File: src/rtl/mux_rr_sched.sv
// rtl/mux_rr_sched.sv - round-robin arbitrated 8:1 mux with hold limit
// Owners are granted in PTR-relative order; every grant ends with one RELEASE cycle.
module mux_rr_sched #(
  parameter int HOLD_MAX = 8
) (
  input  logic       clk,
  input  logic       rst_n,
  input  logic [7:0] REQ,
  input  logic       DONE,
  input  logic [7:0] D,
  output logic [2:0] S,
  output logic [7:0] GNT,
  output logic       Y,
  output logic       VALID,
  output logic       BUSY,
  output logic       TOUT
);

  typedef enum logic [1:0] {
    ST_IDLE    = 2'd0,
    ST_GRANT   = 2'd1,
    ST_RELEASE = 2'd2
  } state_t;

  localparam logic [4:0] CNT_LAST = 5'(HOLD_MAX - 1);

  state_t     state_q, state_d;
  logic [2:0] ptr_q, ptr_d;
  logic [4:0] cnt_q, cnt_d;
  logic [2:0] s_q, s_d;
  logic [7:0] gnt_q, gnt_d;
  logic       y_q, y_d;
  logic       valid_q, valid_d;
  logic       tout_q, tout_d;

  logic       arb_found;
  logic [2:0] arb_idx;
  logic [2:0] arb_cand;
  logic       hold_expired;
  logic       release_c;

  // First requester at or after PTR, wrapping modulo 8.
  always_comb begin
    arb_found = 1'b0;
    arb_idx   = ptr_q;
    arb_cand  = ptr_q;
    for (int k = 0; k < 8; k++) begin
      arb_cand = ptr_q + 3'(k);
      if (!arb_found && REQ[arb_cand]) begin
        arb_found = 1'b1;
        arb_idx   = arb_cand;
      end
    end
  end

  assign hold_expired = (cnt_q == CNT_LAST);
  assign release_c    = DONE | ~REQ[s_q] | hold_expired;

  always_comb begin
    state_d = state_q;
    ptr_d   = ptr_q;
    cnt_d   = cnt_q;
    s_d     = s_q;
    gnt_d   = gnt_q;
    y_d     = y_q;
    valid_d = valid_q;
    tout_d  = 1'b0;
    case (state_q)
      ST_IDLE, ST_RELEASE: begin
        if (arb_found) begin
          state_d = ST_GRANT;
          gnt_d   = 8'(1) << arb_idx;
          s_d     = arb_idx;
          cnt_d   = '0;
        end else begin
          state_d = ST_IDLE;
          gnt_d   = '0;
        end
      end
      ST_GRANT: begin
        if (release_c) begin
          state_d = ST_RELEASE;
          gnt_d   = '0;
          valid_d = 1'b0;
          ptr_d   = s_q + 3'd1;
          // Timeout only when the hold limit is the sole cause.
          tout_d  = hold_expired & ~DONE & REQ[s_q];
        end else begin
          y_d     = D[s_q];
          valid_d = 1'b1;
          cnt_d   = cnt_q + 5'd1;
        end
      end
      default: state_d = ST_IDLE;
    endcase
  end

  always_ff @(posedge clk or negedge rst_n) begin
    if (!rst_n) begin
      state_q <= ST_IDLE;
      ptr_q   <= '0;
      cnt_q   <= '0;
      s_q     <= '0;
      gnt_q   <= '0;
      y_q     <= 1'b0;
      valid_q <= 1'b0;
      tout_q  <= 1'b0;
    end else begin
      state_q <= state_d;
      ptr_q   <= ptr_d;
      cnt_q   <= cnt_d;
      s_q     <= s_d;
      gnt_q   <= gnt_d;
      y_q     <= y_d;
      valid_q <= valid_d;
      tout_q  <= tout_d;
    end
  end

  assign S     = s_q;
  assign GNT   = gnt_q;
  assign Y     = y_q;
  assign VALID = valid_q;
  assign BUSY  = (state_q == ST_GRANT);
  assign TOUT  = tout_q;

endmodule
File: config.mk
export PLATFORM = ihp-sg13g2
export DESIGN_NAME = mux_rr_sched
export DESIGN_NICKNAME = d
export VERILOG_FILES = /design/src/rtl/mux_rr_sched.sv
export SDC_FILE = /design/constraint.sdc
export NUM_CORES = 1
export LEC_CHECK = 0
export BUFFER_PORTS_ARGS = -buffer_cell sg13g2_buf_2
export CORE_MARGIN = 20
export CORE_UTILIZATION = 50
export DETAILED_ROUTE_END_ITERATION = 6
export PLACE_DENSITY = 0.81
export SLEW_MARGIN = 10
export SYNTH_ARGS = -nofsm -noshare
export SYNTH_HDL_FRONTEND = slang
export SYNTH_SLANG_ARGS = --single-unit
File: constraint.sdc
create_clock -name clk -period 2.65 [get_ports clk]
set_input_delay 0.53 -clock clk [delete_from_list [all_inputs] [get_ports clk]]
set_output_delay 0.53 -clock clk [all_outputs]
set_load 0.02 [all_outputs]
==> impl_metrics.py, run 1 <==
metrics = {
    "floorplanning": {
        "initial_core_util_pct": 52.2,
        "die_x_microns": 130,
        "n_tap_cell": 0,
        "io-pin-count": 34,
        "dieHeight_microns": 130,
        "core-area_sq_um": 7800,
        "row_count": 23,
        "die-area_sq_um": 17000,
    },
    "clock_tree": {
        "cts_sinks": 24,
        "clk_pin_slew_ns": 0.04,
        "htree_levels": 2,
        "cts_buffers": 5,
        "hold_buffers": 0,
        "insertion_delay_ns": 0.19,
        "cts_resized": 0,
        "cts_buffer_depth": 2,
        "cts_root_buf": "buf_4",
        "post-cts-setup-buffers": 0,
        "cts_tree": "done",
    },
    "setup_path": {
        "path_max_fanout": 8,
        "worstSetupPathDepth": 10,
        "reg2reg_slack_ns": 0.55,
        "crit_buf_inv": 1,
        "crit_type": "flip-flop to flip-flop",
        "crit_family": "simple AND/OR/NAND/NOR gates",
        "r2r-start": "ptr_q[1]",
        "critical-path-max-stage-delay_ns": 0.29,
        "rr_worst_depth": 10,
        "critPathLaunchType": "flip-flop",
        "cp-startpoint": "ptr_q[1]",
        "critPathSlowestCell": "dfrbpq_1",
        "path_cells": "buf_1 -> mux4_1 -> and2_1 -> or2_1 -> nor4_2 -> a22oi_1 -> xnor2_1 -> nor2b_1 -> nand2_1 -> o21ai_1",
        "cp.arrival_ns": 2.15,
        "cp.required_ns": 2.70,
        "critPathCaptureType": "flip-flop",
    },
    "yosys": {
        "synth_top_area_share_pct": 28.9,
        "synth_area_leaders": "dfrbpq_1 (29%), mux4_1 (13%), mux2_1 (6.2%), nand2_1 (5.3%), o21ai_1 (5.3%)",
        "yosys_warnings": 1,
        "synth.area.mux_share_pct": 19.3,
        "syn-num-nets": 292,
        "synthSimpleGateAreaFrac_pct": 26.7,
        "yosysTopAreaCell": "dfrbpq_1",
        "syn_inst": 273,
        "yosysMostFrequentCell": "nand2_1",
        "avgSynthCellArea_sq_um": 14.9,
        "synth_seq_cells": 24,
        "synthXorXnorAreaFrac_pct": 2.85,
        "ys_top_cells_by_count": "nand2_1 (30), dfrbpq_1 (24), o21ai_1 (24), nor2_1 (19), a21oi_1 (18)",
        "synth-compound-area-share_pct": 14.4,
        "ys.flop_type": "dfrbpq_1",
        "synthDistinctLibCells": 31,
        "ys_seq_area_share_pct": 28.9,
        "netlist_area_sq_um": 4070,
        "synth_comb_area_leader": "simple AND/OR/NAND/NOR gates",
    },
    "hold_path": {
        "hold_start": "GNT[6]",
        "hold_depth": 2,
        "hold_path.class": "flip-flop to flip-flop",
    },
    "job": {
        "drv_cap": 0,
    },
    "drt": {
        "first_pass_iters": 4,
        "vias": 2125,
        "drt_wl_total_microns": 7620,
        "drt_iter0_drc": 117,
        "vias_per_cell": 6.60,
        "postRouteAntennaNets": 0,
        "wl_per_cell_microns": 23.7,
        "drc": 0,
    },
    "cells_and_area": {
        "fin_util_pct": 56.7,
        "layout-drive-gt1-share_pct": 13.0,
        "diodes": 0,
        "synthToLayoutAreaGrowth_pct": 8.69,
        "finalNetCount": 343,
        "finalNonFillerCells": 322,
        "fin_area_sq_um": 4430,
    },
    "timing": {
        "min_period_over_period_pct": 79.4,
        "setup_viol": 0,
        "slew_violations": 0,
        "rsz0062_at_grt": "false",
        "final.setup.tns_ns": 0,
        "relSlewSlack_pct": 87.7,
        "fin_skew_ns": 0.00336,
        "tightest_slew_ns": 0.308,
        "period_needed_ns": 2.10,
        "hold_viol_final": 0,
        "hold-worst-slack_ns": 0.285,
        "fmax_mhz": 475,
        "drv_fanout": 0,
    },
    "power_and_ir_drop": {
        "vdd_ir_drop_max_v": 0.00348,
        "intPower_w": 0.00140,
        "power_leakage_nw": 232,
        "power_switching_share_pct": 38.6,
        "power_density_nw_per_um2": 514,
        "p_comb_share_pct": 61.5,
        "power_frac_clock_pct": 6.1,
        "switching_power_w": 0.000878,
        "power_frac_seq_pct": 32.4,
    },
    "placement": {
        "place.gp.congestion": 0.497,
        "port_buffers": 33,
        "dp_cells": 317,
        "post-dp-hpwl_microns": 6320,
        "place_area_sq_um": 4350,
    },
    "global_routing": {
        "grt_max_degree": 9,
        "gr-total-overflow": 0,
        "antenna_found_initial": 0,
        "grtUsageTotal_pct": 6.09,
        "grt_pass1_wl_microns": 12500,
        "grt_pass1_vias": 2166,
    },
    "run_status": {
        "status": "completed",
    },
}
-- worst min-delay path, stage by stage, from the launching register on --
cell,delay (ns)
dfrbpq_1,0.18
nand2_1,0.03
o21ai_1,0.04
-- layer usage --
layer / up-vias / wire length [microns] / GRT usage (%)
Metal1: 1099 / - / -
Metal2: 961 / 4090 / 16.1
Metal3: 65 / 3240 / 9.09
Metal4: 0 / 288 / 0.165
Metal5: - / 0 / 0
-- final timing paths --
kind | endpoint
max | GNT[4]
min | GNT[6]
min reg2reg | GNT[6]
max reg2reg | GNT[4]
max in group asynchronous | GNT[4]
min in group asynchronous | ptr_q[2]
-- layout make-up --
cell class                 count  area, sq um
clock buffer                   5         72.6
fill                         438         3380
inverter                      11         59.9
multi-input combinational    216         2580
sequential                    24         1180
timing repair buffer          66          541
-- layout by cell type, fill, tap and decap left out, types with 4 or more instances in the layout --
| cell type | Yosys | routed |
|---|---|---|
| o21ai_1 | 24 | 24 |
| a21oi_1 | 18 | 18 |
| nor2b_1 | 13 | 13 |
| or2_1 | 9 | 9 |
| or3_1 | 4 | 4 |
| inv_1 | 11 | 11 |
| dfrbpq_1 | 24 | 24 |
| a22oi_1 | 6 | 6 |
| and2_1 | 9 | 9 |
| nand2_1 | 30 | 30 |
| nand2b_1 | 13 | 13 |
| a221oi_1 | 6 | 6 |
| mux4_1 | 14 | 14 |
| nand3_1 | 12 | 12 |
| buf_2 | 8 | 34 |
| nor2_1 | 19 | 19 |
| xnor2_1 | 6 | 6 |
| buf_4 | 2 | 5 |
| buf_1 | 9 | 32 |
| mux2_1 | 14 | 14 |
-- cells by family after synthesis --
| kind of cell | after synthesis |
|---|---|
| xor+xnor | 8 |
| compound gates | 58 |
| simple gates | 122 |
| mux | 28 |
| flops | 24 |
| buf+inv | 33 |
-- metrics by stage --
stage / setup WS [ns] / total power (W)
3_5_place_dp: 0.364 / 0.00214
4_1_cts: 0.553 / 0.00228
3_3_place_gp: 0.441 / 0.00212
5_1_grt: 0.394 / 0.00243
6_report: 0.546 / 0.00228
2_1_floorplan: 0.708 / 0.00189
-- registers in the layout (all words and copies together) (netlist names) --
| signal | count |
|---|---|
| GNT | 8 |
| cnt_q | 5 |
| S | 3 |
| ptr_q | 3 |
| state_q | 2 |
| TOUT | 1 |
| VALID | 1 |
| Y | 1 |
-- power by group through the flow --
stage | clock [W] | combinational, W | sequential (W)
after global routing | 0.000152 | 0.00153 | 0.000751
after floorplan | 0 | 0.00116 | 0.000734
after CTS | 0.000141 | 0.00140 | 0.000739
after global placement | 0 | 0.00138 | 0.000741
final | 0.000139 | 0.00140 | 0.000738
after detailed placement | 0 | 0.00140 | 0.000743
Power figures use the tool's default switching activity.
==> run 2: changes to the inputs <==
clock period = 2.04 ns   (was 2.65 ns; I/O delays follow)
==> impl_metrics.py, run 2 (synthesis results as in run 1) <==
metrics = {
    "drt": {
        "vias_per_cell": 6.68,
        "dr_wl_metal3_microns": 3340,
        "drt_iter0_drc": 144,
        "drt_wl_total_microns": 8140,
        "wl_per_cell_microns": 24.7,
        "drc": 0,
        "wl_metal2_microns": 4600,
        "wl_metal4_microns": 197,
        "vias": 2199,
        "first_pass_iters": 4,
        "postRouteAntennaNets": 0,
    },
    "power_and_ir_drop": {
        "power_frac_seq_pct": 32.0,
        "vdd_ir_drop_max_v": 0.00548,
        "p_comb_share_pct": 61.9,
        "power_switching_share_pct": 38.5,
        "switching_power_w": 0.00117,
        "power_frac_clock_pct": 6.2,
        "intPower_w": 0.00187,
        "power_density_nw_per_um2": 676,
        "power_leakage_nw": 227,
    },
    "timing": {
        "relSlewSlack_pct": 86.9,
        "min_period_over_period_pct": 91.6,
        "hold_viol_final": 0,
        "setup_slack_ns": 0.171,
        "slew_violations": 0,
        "fmax_mhz": 535,
        "setup_viol": 0,
        "fin_skew_ns": 0.00609,
        "drv_fanout": 0,
        "tightest_slew_ns": 0.329,
        "final.setup.tns_ns": 0,
        "period_needed_ns": 1.87,
        "rsz0062_at_grt": "false",
    },
    "hold_path": {
        "hold-path-endpoint": "GNT[7]",
        "hold_path.class": "flip-flop to flip-flop",
        "hold_start": "GNT[7]",
        "hold_depth": 2,
    },
    "cells_and_area": {
        "layout-drive-gt1-share_pct": 15.8,
        "synthToLayoutAreaGrowth_pct": 10.5,
        "finalNetCount": 350,
        "final_common_cell": "buf_2",
        "final_cell_mix": "buf_2 (41), buf_1 (31), nand2_1 (30)",
        "multi_input_area_sq_um": 2580,
        "seq_area_sq_um": 1180,
        "largest_reg_flops": 8,
        "fillers": 445,
        "diodes": 0,
    },
    "setup_path": {
        "rr_worst_depth": 12,
        "r2r-start": "ptr_q[2]",
        "reg2reg_slack_ns": 0.17,
        "path_max_fanout": 7,
        "critPathCaptureType": "flip-flop",
        "crit_type": "flip-flop to flip-flop",
        "critical-path-max-stage-delay_ns": 0.25,
        "critPathSlowestCell": "dfrbpq_2",
        "worst_path_most_repeated_cell": "a22oi_1",
        "cp.required_ns": 2.09,
        "cp.arrival_ns": 1.92,
        "rr_endpoint": "GNT[4]",
        "critPathLaunchType": "flip-flop",
        "path_cells": "buf_2 -> buf_1 -> mux2_1 -> a22oi_1 -> a221oi_1 -> a21oi_1 -> a22oi_1 -> a22oi_1 -> or3_1 -> nand4_1 -> buf_2 -> o21ai_1",
    },
    "global_routing": {
        "antenna_found_initial": 0,
        "grt_max_degree": 9,
        "grt_pass1_wl_microns": 12800,
        "grt_pass1_vias": 2066,
        "grtUsageTotal_pct": 6.39,
        "gr-total-overflow": 0,
    },
    "clock_tree": {
        "clk_pin_slew_ns": 0.04,
        "cts_sinks": 24,
        "cts_buffer_depth": 2,
        "cts_tree": "done",
        "cts_buffers": 5,
        "cts_root_buf": "buf_4",
        "htree_levels": 2,
        "insertion_delay_ns": 0.19,
        "hold_buffers": 0,
    },
    "floorplanning": {
        "io-pin-count": 34,
        "core-area_sq_um": 7800,
        "die-area_sq_um": 17000,
        "initial_core_util_pct": 52.2,
        "die_x_microns": 130,
        "row_count": 23,
        "n_tap_cell": 0,
        "dieHeight_microns": 130,
    },
    "placement": {
        "post-dp-hpwl_microns": 6550,
        "port_buffers": 33,
        "place.gp.congestion": 0.512,
        "pre_cts_slack_ns": 0.0145,
    },
    "job": {
        "drv_cap": 0,
    },
    "run_status": {
        "status": "completed",
    },
}
-- run 2: how the worst max path moves through the flow --
stage,start,endpoint,slack (ns),cells after the start
floorplan,REQ[1],GNT[1],0.22,10
global placement,REQ[3],GNT[3],0.12,10
detailed placement,REQ[4],GNT[4],0.01,11
CTS,ptr_q[2],GNT[4],0.06,11
global route,ptr_q[1],GNT[7],0.03,11
finish,ptr_q[2],GNT[4],0.17,12
-- run 2: cell type report --
cell class	instances	share of cell area [%]
repair buffers	73	13.6
multi-input cells	216	57.3
clock buffers	5	1.61
inverters	11	1.33
flip-flops and latches	24	26.2
-- run 2: routing by layer --
metal / part of all wire [%] / vias to the layer above / global-route usage [%]
Metal5: 0 / - / 0
Metal4: 2.4 / 0 / 0
Metal3: 41 / 56 / 9.11
Metal2: 57 / 1030 / 17.6
Metal1: - / 1113 / -
-- run 2: power by group through the flow --
stage	combinational (W)	sequential, W	clock, W
2_1_floorplan	0.00150	0.000954	0
3_5_place_dp	0.00185	0.000974	0
6_report	0.00188	0.000973	0.000188
5_1_grt	0.00204	0.000986	0.000204
4_1_cts	0.00185	0.000969	0.000188
3_3_place_gp	0.00180	0.000971	0
-- run 2: metrics by stage --
step | cell area, sq um | power, W | util, % | hold WS [ns] | cells
6_report | 4500 | 0.00304 | 57.7 | 0.283 | 329
3_3_place_gp | 4410 | 0.00277 | 56.5 | 0.277 | 322
2_1_floorplan | 4070 | 0.00245 | - | 0.294 | 273
5_1_grt | 4500 | 0.00323 | 57.7 | 0.309 | 329
4_1_cts | 4480 | 0.00301 | 57.4 | 0.288 | 327
3_5_place_dp | 4410 | 0.00282 | 56.5 | 0.277 | 322
-- run 2: worst max-delay path, delay by kind of cell (launching register included) --
kind / cells / cell delay [ns]
mux: 1 / 0.20
flops: 1 / 0.25
simple gates: 2 / 0.23
compound gates: 6 / 0.62
buf+inv: 3 / 0.44
-- run 2: what timing repair did --
item / 4_1_cts / 5_1_grt
hold endpoints to repair: 0 / 0
endpoints found under the setup margin: 0 / 8
setup buffers: 0 / 2
resized for setup: 0 / 2
